[config.mk]
export PLATFORM = asap7
export DESIGN_NAME = pipeline_issue_arbiter
export DESIGN_NICKNAME = d
export VERILOG_FILES = /design/src/rtl/pipeline_ctrl_pkg.sv /design/src/rtl/pipeline_tag_shifter.sv /design/src/rtl/pipeline_issue_arbiter.sv
export SDC_FILE = /design/constraint.sdc
export NUM_CORES = 1
export LEC_CHECK = 0
export BUFFER_PORTS_ARGS = -buffer_cell BUFx4_ASAP7_75t_R
export CAP_MARGIN = 5
export CORE_MARGIN = 1
export CORE_UTILIZATION = 40
export CORNER = BC
export DETAILED_ROUTE_END_ITERATION = 8
export PLACE_DENSITY = 0.66
export SYNTH_ARGS = -nofsm -noshare
export SYNTH_HDL_FRONTEND = slang
export SYNTH_SLANG_ARGS = --single-unit
[constraint.sdc]
# times in ps, capacitances in fF
create_clock -name clk -period 200 [get_ports clk]
set_clock_uncertainty 10 [all_clocks]
set_input_delay 10 -clock clk [delete_from_list [all_inputs] [get_ports clk]]
set_output_delay 10 -clock clk [all_outputs]
set_load 5 [all_outputs]
[src/rtl/pipeline_ctrl_pkg.sv]
// Shared types and defaults for the pipeline issue arbiter.
package pipeline_ctrl_pkg;

  localparam int DATA_W_DEF     = 12;
  localparam int PIPE_DEPTH_DEF = 5;
  localparam int MAX_BURST_DEF  = 4;
  // Handshake cycle to response pulse, in cycles.
  localparam int RSP_LAT        = PIPE_DEPTH_DEF + 2;

  typedef enum logic [1:0] {
    ST_IDLE  = 2'd0,
    ST_SERVE = 2'd1,
    ST_DRAIN = 2'd2
  } state_t;

  typedef struct packed {
    logic vld;
    logic id;
  } tag_t;

  // Round-robin pick: favour the requester that did not finish the last burst.
  function automatic logic rr_pick(input logic v0, input logic v1, input logic rr_last);
    if (v0 && v1) return ~rr_last;
    return v1;
  endfunction

endpackage

[src/rtl/pipeline_tag_shifter.sv]
// Tag delay line: slot k holds the tag issued k edges earlier.
module pipeline_tag_shifter
  import pipeline_ctrl_pkg::*;
#(
  parameter int DEPTH = 6
) (
  input  logic             clk,
  input  logic             rst_n,
  input  tag_t             tag_i,
  output logic [DEPTH-1:0] vld_o,
  output tag_t             last_o
);

  tag_t [DEPTH-1:0] slot_q;
  tag_t [DEPTH-1:0] slot_d;

  // Shift every cycle; new tag (or a bubble) enters slot 0.
  always_comb begin
    slot_d[0] = tag_i;
    for (int k = 1; k < DEPTH; k++) begin
      slot_d[k] = slot_q[k-1];
    end
  end

  // Slot registers; reset drops everything in flight.
  always_ff @(posedge clk or negedge rst_n) begin
    if (!rst_n) slot_q <= '0;
    else        slot_q <= slot_d;
  end

  // Per-slot valid view for enable hold and busy/drain decisions.
  always_comb begin
    vld_o = '0;
    for (int k = 0; k < DEPTH; k++) begin
      vld_o[k] = slot_q[k].vld;
    end
  end

  assign last_o = slot_q[DEPTH-1];

endmodule

[src/rtl/pipeline_issue_arbiter.sv]
// Two-requester round-robin, burst-limited issue arbiter for the shared pipeline.
//
// state    | meaning
// ---------+--------------------------------------------------------------
// ST_IDLE  | nothing granted, no readies; picks a requester when any valid
// ST_SERVE | granted requester sees ready; counts handshakes toward burst
// ST_DRAIN | no readies; waits for new requests or for the tag pipe to empty
module pipeline_issue_arbiter
  import pipeline_ctrl_pkg::*;
#(
  parameter int DATA_W     = DATA_W_DEF,
  parameter int PIPE_DEPTH = PIPE_DEPTH_DEF,
  parameter int MAX_BURST  = MAX_BURST_DEF
) (
  input  logic              clk,
  input  logic              pon_rst_n_i,
  input  logic              req0_valid_i,
  input  logic [DATA_W-1:0] req0_data_i,
  output logic              req0_ready_o,
  input  logic              req1_valid_i,
  input  logic [DATA_W-1:0] req1_data_i,
  output logic              req1_ready_o,
  output logic [DATA_W-1:0] pipe_data_o,
  output logic              pipe_enable_o,
  input  logic [DATA_W-1:0] pipe_result_i,
  input  logic              pipe_valid_i,
  output logic              rsp0_valid_o,
  output logic              rsp1_valid_o,
  output logic [DATA_W-1:0] rsp_data_o,
  output logic              busy_o,
  output logic              err_o
);

  // The result is on pipe_result_i while the tag sits in slot PIPE_DEPTH;
  // the response flop adds the final cycle of latency.
  localparam int TAG_SLOTS = PIPE_DEPTH + 1;
  localparam int BURST_W   = $clog2(MAX_BURST + 1);

  state_t               state_q, state_d;
  logic                 grant_q, grant_d;
  logic                 rr_last_q, rr_last_d;
  logic [BURST_W-1:0]   burst_cnt_q, burst_cnt_d;
  logic [DATA_W-1:0]    pipe_data_q, pipe_data_d;
  logic                 pipe_enable_q, pipe_enable_d;
  logic                 rsp0_q, rsp0_d;
  logic                 rsp1_q, rsp1_d;
  logic [DATA_W-1:0]    rsp_data_q, rsp_data_d;
  logic                 err_q, err_d;

  logic                 issue;
  logic                 oth_valid;
  logic                 any_valid;
  logic                 pick;
  logic                 any_tag;
  logic [BURST_W-1:0]   burst_inc;
  tag_t                 tag_in;
  tag_t                 tag_last;
  logic [TAG_SLOTS-1:0] tag_vld;

  assign req0_ready_o = (state_q == ST_SERVE) && !grant_q;
  assign req1_ready_o = (state_q == ST_SERVE) &&  grant_q;

  assign issue     = (req0_valid_i & req0_ready_o) | (req1_valid_i & req1_ready_o);
  assign oth_valid = grant_q ? req0_valid_i : req1_valid_i;
  assign any_valid = req0_valid_i | req1_valid_i;
  assign pick      = rr_pick(req0_valid_i, req1_valid_i, rr_last_q);
  assign any_tag   = |tag_vld;
  assign burst_inc = burst_cnt_q + BURST_W'(1);
  assign tag_in    = '{vld: issue, id: grant_q};

  pipeline_tag_shifter #(
    .DEPTH (TAG_SLOTS)
  ) u_tags (
    .clk    (clk),
    .rst_n  (pon_rst_n_i),
    .tag_i  (tag_in),
    .vld_o  (tag_vld),
    .last_o (tag_last)
  );

  // Grant / burst / round-robin next-state.
  always_comb begin
    state_d     = state_q;
    grant_d     = grant_q;
    rr_last_d   = rr_last_q;
    burst_cnt_d = burst_cnt_q;
    case (state_q)
      ST_IDLE: begin
        if (any_valid) begin
          grant_d     = pick;
          burst_cnt_d = '0;
          state_d     = ST_SERVE;
        end
      end
      ST_SERVE: begin
        if (issue) begin
          if (burst_inc == BURST_W'(MAX_BURST)) begin
            // Burst limit: hand over without a bubble if the other side waits.
            grant_d     = oth_valid ? ~grant_q : grant_q;
            burst_cnt_d = '0;
            rr_last_d   = grant_q;
          end else begin
            burst_cnt_d = burst_inc;
          end
        end else if (oth_valid) begin
          grant_d     = ~grant_q;
          burst_cnt_d = '0;
        end else begin
          state_d = ST_DRAIN;
        end
      end
      ST_DRAIN: begin
        if (any_valid) begin
          grant_d     = pick;
          burst_cnt_d = '0;
          state_d     = ST_SERVE;
        end else if (!any_tag) begin
          state_d = ST_IDLE;
        end
      end
      default: state_d = ST_IDLE;
    endcase
  end

  // Pipeline drive, enable hold and response routing.
  always_comb begin
    pipe_data_d   = '0;
    pipe_enable_d = issue | (|tag_vld[PIPE_DEPTH-2:0]);
    rsp0_d        = 1'b0;
    rsp1_d        = 1'b0;
    rsp_data_d    = rsp_data_q;
    err_d         = err_q;
    if (issue) pipe_data_d = grant_q ? req1_data_i : req0_data_i;
    if (tag_last.vld) begin
      if (pipe_valid_i) begin
        rsp0_d     = ~tag_last.id;
        rsp1_d     =  tag_last.id;
        rsp_data_d = pipe_result_i;
      end else begin
        err_d = 1'b1;
      end
    end
  end

  // Control and output registers.
  always_ff @(posedge clk or negedge pon_rst_n_i) begin
    if (!pon_rst_n_i) begin
      state_q       <= ST_IDLE;
      grant_q       <= 1'b0;
      rr_last_q     <= 1'b1;
      burst_cnt_q   <= '0;
      pipe_data_q   <= '0;
      pipe_enable_q <= 1'b0;
      rsp0_q        <= 1'b0;
      rsp1_q        <= 1'b0;
      rsp_data_q    <= '0;
      err_q         <= 1'b0;
    end else begin
      state_q       <= state_d;
      grant_q       <= grant_d;
      rr_last_q     <= rr_last_d;
      burst_cnt_q   <= burst_cnt_d;
      pipe_data_q   <= pipe_data_d;
      pipe_enable_q <= pipe_enable_d;
      rsp0_q        <= rsp0_d;
      rsp1_q        <= rsp1_d;
      rsp_data_q    <= rsp_data_d;
      err_q         <= err_d;
    end
  end

  assign pipe_data_o   = pipe_data_q;
  assign pipe_enable_o = pipe_enable_q;
  assign rsp0_valid_o  = rsp0_q;
  assign rsp1_valid_o  = rsp1_q;
  assign rsp_data_o    = rsp_data_q;
  assign busy_o        = (state_q != ST_IDLE) | any_tag;
  assign err_o         = err_q;

endmodule
==> results of run 1 <==
[critical path, stage by stage, from the launching register on]
cell and delay, ps:
DFFASRHQNx1 47, AND4x1 23, AND3x1 22, AND3x1 19, INVx1 8, BUFx6f 14
[cell usage after synthesis, drive strengths merged]
cell type,instances,share of area
OAI21,2,0.0079
AOI211,2,0.012
TIEHI,1,0.0015
AO21,30,0.089
OR5,1,0.0039
OAI22,2,0.0098
DFFASRHQN,47,0.60
AND2,26,0.077
AOI21,2,0.0079
NAND2,3,0.0089
INV,49,0.073
OA21,5,0.017
OR4,1,0.0034
AND4,2,0.0069
BUF,8,0.021
NOR2,1,0.0030
OR3,2,0.0059
AND3,17,0.051
[cell type report]
type,count,area share
multi-input combinational,96,0.192
clock buffer,7,0.0144
sequential,47,0.382
timing repair buffer,149,0.281
tie,47,0.0440
inverter,49,0.0462
tap,62,0.0387
clock inverter,1,0.00187
[layout by cell type (no fill, tap or decap), drive strengths merged]
| cell type | count |
|---|---|
| NOR2 | 1 |
| INV | 50 |
| AND2 | 26 |
| AO21 | 30 |
| OR4 | 1 |
| AND4 | 2 |
| AOI21 | 2 |
| OR5 | 1 |
| OAI22 | 2 |
| NAND2 | 3 |
| BUF | 156 |
| OA21 | 5 |
| OR3 | 2 |
| DFFASRHQN | 47 |
| AND3 | 17 |
| TIEHI | 47 |
| AOI211 | 2 |
| OAI21 | 2 |
[per-stage QoR]
step / TNS [ps] / utilization / power, mW
finish: 0 / 0.654 / 1.51
global route: -3.46 / 0.654 / 1.56
CTS: 0 / 0.653 / 1.51
detailed placement: 0 / 0.568 / 1.25
global placement: 0 / 0.568 / 1.25
floorplan: 0 / - / 1.03
[worst max path at each step]
stage / from / to / slack (ps) / cells past startpoint
final: u_tags.vld_o[3] / busy_o / 5 / 5
after floorplan: grant_q / burst_cnt_q[1] / 20 / 6
after CTS: u_tags.vld_o[3] / busy_o / 3 / 5
after detailed placement: grant_q / burst_cnt_q[2] / 20 / 6
after global placement: grant_q / burst_cnt_q[2] / 22 / 6
after global routing: u_tags.vld_o[2] / busy_o / -3 / 5
[power by group]
part	leakage [nW]	switching [mW]	internal [mW]	total, mW
Combinational	16.9	0.386	0.395	0.781
Clock	0.554	0.114	0.0778	0.192
Sequential	5.26	0.0537	0.487	0.541
[repair_timing]
item,CTS,global route
endpoints found under the setup margin,1,2
gates cloned,0,0
setup buffers,1,0
hold buffers,71,0
resized for setup,1,3
pin swaps,1,0
hold endpoints to repair,80,0
[logic make-up after synthesis]
| group | count (synthesis) |
|---|---|
| AOI/OAI and AO/OA | 43 |
| and+or+nand+nor | 53 |
| DFF | 47 |
| buffers and inverters | 57 |
| other | 1 |
[state kept, by name (all words and copies together) (netlist names)]
signal,count
pipe_data_o,12
rsp_data_o,12
u_tags.slot_d,5
u_tags.vld_o,5
burst_cnt_q,3
state_q,2
u_tags.last_o,2
err_o,1
grant_q,1
pipe_enable_o,1
rr_last_q,1
rsp0_valid_o,1
rsp1_valid_o,1
[routing by layer]
layer  vias up  track usage  part of all wire
M2        1271        0.151              0.36
M1         960            -                 -
M6           0            0                 0
M4          27       0.0421              0.14
M3         132        0.142              0.47
M7           -            0                 0
M5           0       0.0234             0.039
==> out/metrics.yaml, run 1 <==
status:
  status: "finished, final reports clean"
hold_path:
  min_from: "pipe_valid_i"
  whs_path_depth: 4
  hold_end: "rsp_data_o[2]"
  hold_class: "in -> reg"
layout:
  multi_input_area_um2: 8.97
  area_growth_pct: 57.7
  fin_area_um2: 46.7
  regArea_um2: 17.8
  final_layout_size_suffix_gt1_frac: 0.480
  nNetsFinal: 436
  fill_cells: 387
  fin_cells: 458
  n_antenna_cell: 0
die:
  io_pins: 72
  std_cell_rows: 31
  die_area_um2: 112
  dieHeight_um: 10.6
  initial_core_util: 0.415
  die_x_um: 10.6
  coreArea_um2: 71.4
cts:
  clk_latency_ps: 41
  root_buffer: "BUFx2"
  clock-sinks: 47
  htree_num_levels: 2
  tritoncts: "built"
  clock_path_buffers: 2
  clkTransAtPathRegs_ps: 32
  cts_made_buffers: 5
critical_path:
  setup.reg_to_reg.worst_slack_ps: 14
  worstPathArrival_ps: 175
  cp-start-kind: "flip-flop"
  path_max_fanout: 2
  crit_type: "reg -> out"
  endpoint_kind: "output port"
  crit_required_ps: 180
  r2r-start: "grant_q"
  reg2reg_to: "burst_cnt_q[2]"
  reg2reg_depth: 6
route:
  drt_pass1_iterations: 3
  dr_total_vias: 2390
  via_per_inst: 5.22
  m2_length_um: 227
  drt_iter0_drc: 84
  wl_m3_um: 298
  drc: 0
  ant_nets: 0
  wl_per_cell_um: 1.39
  drt-total-wl_um: 638
  wl_m4_um: 87
synthesis:
  ys_types: 21
  synthSimpleGateAreaFrac: 0.160
  synth_compound_area_frac: 0.143
  avgSynthCellArea_um2: 0.147
  synth_comb_area_leader: "simple AND/OR/NAND/NOR gates"
  seq_area_frac_synth: 0.602
  synthCells: 201
  syn_area_um2: 29.6
  synth_seq_cells: 47
  synthXorXnorAreaFrac: 0
  synth_adder_area_share: 0
  ys_warn_count: 1
global_route:
  grt_pass1_vias: 2288
  grt.total_usage: 0.0729
  overflow: 0
  grt_max_degree: 48
  grt_pass1_wl_um: 1050
sta:
  max-slew-margin-rel: 0.504
  whs_ps: 3.55
  drv_slew: 0
  setup_viol: 0
  finalHoldViolCount: 0
  rsz0062_at_grt: "true"
  fmax_ghz: 5.14
  period_needed_ps: 195
  fin_crit_sh: 0.974
  fin_ws_ps: 5.28
  worst_pin_slew_ps: 159
job:
  maxCapViolations: 0
pwr:
  powerDensity_nw_per_um2: 32400
  power.leakage_nw: 22.7
  ir_drop_v: 0.00748
place:
  gp_congestion: 0.514
  post_dp_cell_area_um2: 40.6
  io_buffer_count: 71
  dp_hpwl_um: 422
  placed_cells: 378
  place_ws_ps: 19.9
Note: power is estimated with default switching activity, not from simulation.
==> inputs of run 2 (changes only) <==
==> constraint.sdc (replaced) <==
# times in ps, capacitances in fF
create_clock -name clk -period 230 [get_ports clk]
set_clock_uncertainty 10 [all_clocks]
set_input_delay 11.5 -clock clk [delete_from_list [all_inputs] [get_ports clk]]
set_output_delay 11.5 -clock clk [all_outputs]
set_load 5 [all_outputs]
==> run 2 against run 1 <==
- cell count down 0.66%
- core utilization down 0.57 points
- combinational power down 15%
- critical path type unchanged
==> out/metrics.yaml, run 2 (same netlist as run 1, synthesis figures left out) <==
layout:
  fin_area_um2: 46.3
  area_growth_pct: 56.3
  final_cell_mix: "77 x BUFx2, 71 x BUFx4, 48 x INVx1, 47 x DFFASRHQNx1, 47 x TIEHIx1"
  regArea_um2: 17.8
  n_antenna_cell: 0
  multi_input_area_um2: 8.97
  fill_cells: 372
  final_layout_size_suffix_gt1_frac: 0.476
  nNetsFinal: 433
  final_common_cell: "BUFx2"
  fin_cells: 455
place:
  post_dp_cell_area_um2: 40.3
  io_buffer_count: 71
  placed_cells: 375
  place_ws_ps: 41.6
  gp_congestion: 0.512
  dp_hpwl_um: 425
route:
  dr_total_vias: 2366
  m2_length_um: 223
  ant_nets: 0
  drt_pass1_iterations: 2
  drc: 0
  drt_iter0_drc: 53
  via_per_inst: 5.20
  highest_layer: "M5"
  drt-total-wl_um: 622
  wl_per_cell_um: 1.37
  wl_m3_um: 294
  wl_m4_um: 88
global_route:
  grt_pass1_vias: 2269
  grt_pass1_wl_um: 1040
  overflow: 0
  grt.total_usage: 0.0716
  grt_max_degree: 48
sta:
  fin_crit_sh: 0.881
  max-slew-margin-rel: 0.504
  finalHoldViolCount: 0
  worst_pin_slew_ps: 159
  finalSetupTns_ps: 0
  fin_ws_ps: 27.3
  period_needed_ps: 203
  rsz0062_at_grt: "false"
  drv_slew: 0
  setup_viol: 0
  whs_ps: 1.99
  fmax_ghz: 4.93
critical_path:
  cp-start-kind: "flip-flop"
  worstPathArrival_ps: 181
  critPathLaunch: "u_tags.vld_o[1]"
  path_max_fanout: 2
  crit_required_ps: 209
  r2r-start: "state_q[0]"
  reg2reg_depth: 4
  endpoint_kind: "output port"
  setup.reg_to_reg.worst_slack_ps: 35
  crit_type: "reg -> out"
  reg2reg_to: "burst_cnt_q[1]"
die:
  std_cell_rows: 31
  dieHeight_um: 10.6
  coreArea_um2: 71.4
  die_area_um2: 112
  initial_core_util: 0.415
  io_pins: 72
  die_x_um: 10.6
cts:
  clk_latency_ps: 42
  clock-sinks: 47
  clock_path_buffers: 2
  root_buffer: "BUFx2"
  clkTransAtPathRegs_ps: 32
  htree_num_levels: 2
  cts_resized: 0
  cts_setup_buffers: 0
  cts_made_buffers: 5
  tritoncts: "built"
pwr:
  ir_drop_v: 0.00600
  power.leakage_nw: 22.1
  powerDensity_nw_per_um2: 27900
hold_path:
  hold_end: "state_q[0]"
  min_from: "req1_valid_i"
  hold_class: "in -> reg"
  whs_path_depth: 4
status:
  status: "finished, final reports clean"
job:
  maxCapViolations: 0
## run 2: worst max-delay path by stage
stage / slack (ps) / cells after the start / endpoint
floorplan: 50 / 6 / burst_cnt_q[1]
detailed placement: 42 / 4 / burst_cnt_q[1]
global placement: 43 / 4 / burst_cnt_q[1]
CTS: 25 / 5 / busy_o
global route: 21 / 5 / busy_o
finish: 27 / 5 / busy_o
## run 2: metrics by stage
step | power [mW] | utilization
3_3_place_gp | 1.08 | 0.565
4_1_cts | 1.30 | 0.646
3_5_place_dp | 1.09 | 0.565
2_1_floorplan | 0.897 | -
6_report | 1.29 | 0.648
5_1_grt | 1.34 | 0.648
## run 2: per-layer routing
metal	up-vias	GRT usage
M7	-	0
M6	0	0
M5	0	0.0185
M4	24	0.0381
M3	143	0.145
M2	1245	0.149
M1	954	-
## run 2: layout make-up
| cell class | count | area share |
|---|---|---|
| Multi-Input combinational cell | 96 | 0.194 |
| Sequential cell | 47 | 0.385 |
| Clock inverter | 2 | 0.00409 |
| Inverter | 49 | 0.0466 |
| Timing Repair Buffer | 146 | 0.276 |
| Clock buffer | 6 | 0.0117 |
| Tie cell | 47 | 0.0444 |
| Tap cell | 62 | 0.0391 |
## run 2: critical path: stages, from the launching register on
cell and delay, ps:
DFFASRHQNx1 48, AND4x1 24, AND3x1 22, AND3x1 19
INVx1 6, BUFx4 21
## run 2: timing repair
item                                   4_1_cts  5_1_grt
endpoints found under the hold margin       78        2
hold buffers                                70        2
setup endpoints to repair                    0        0
## run 2: report_power, final
part / leakage (nW) / switching [mW] / internal [mW]
clock: 0.516 / 0.104 / 0.0564
sequential: 5.26 / 0.0484 / 0.424
combinational: 16.3 / 0.329 / 0.332
total: 22.1 / 0.481 / 0.812
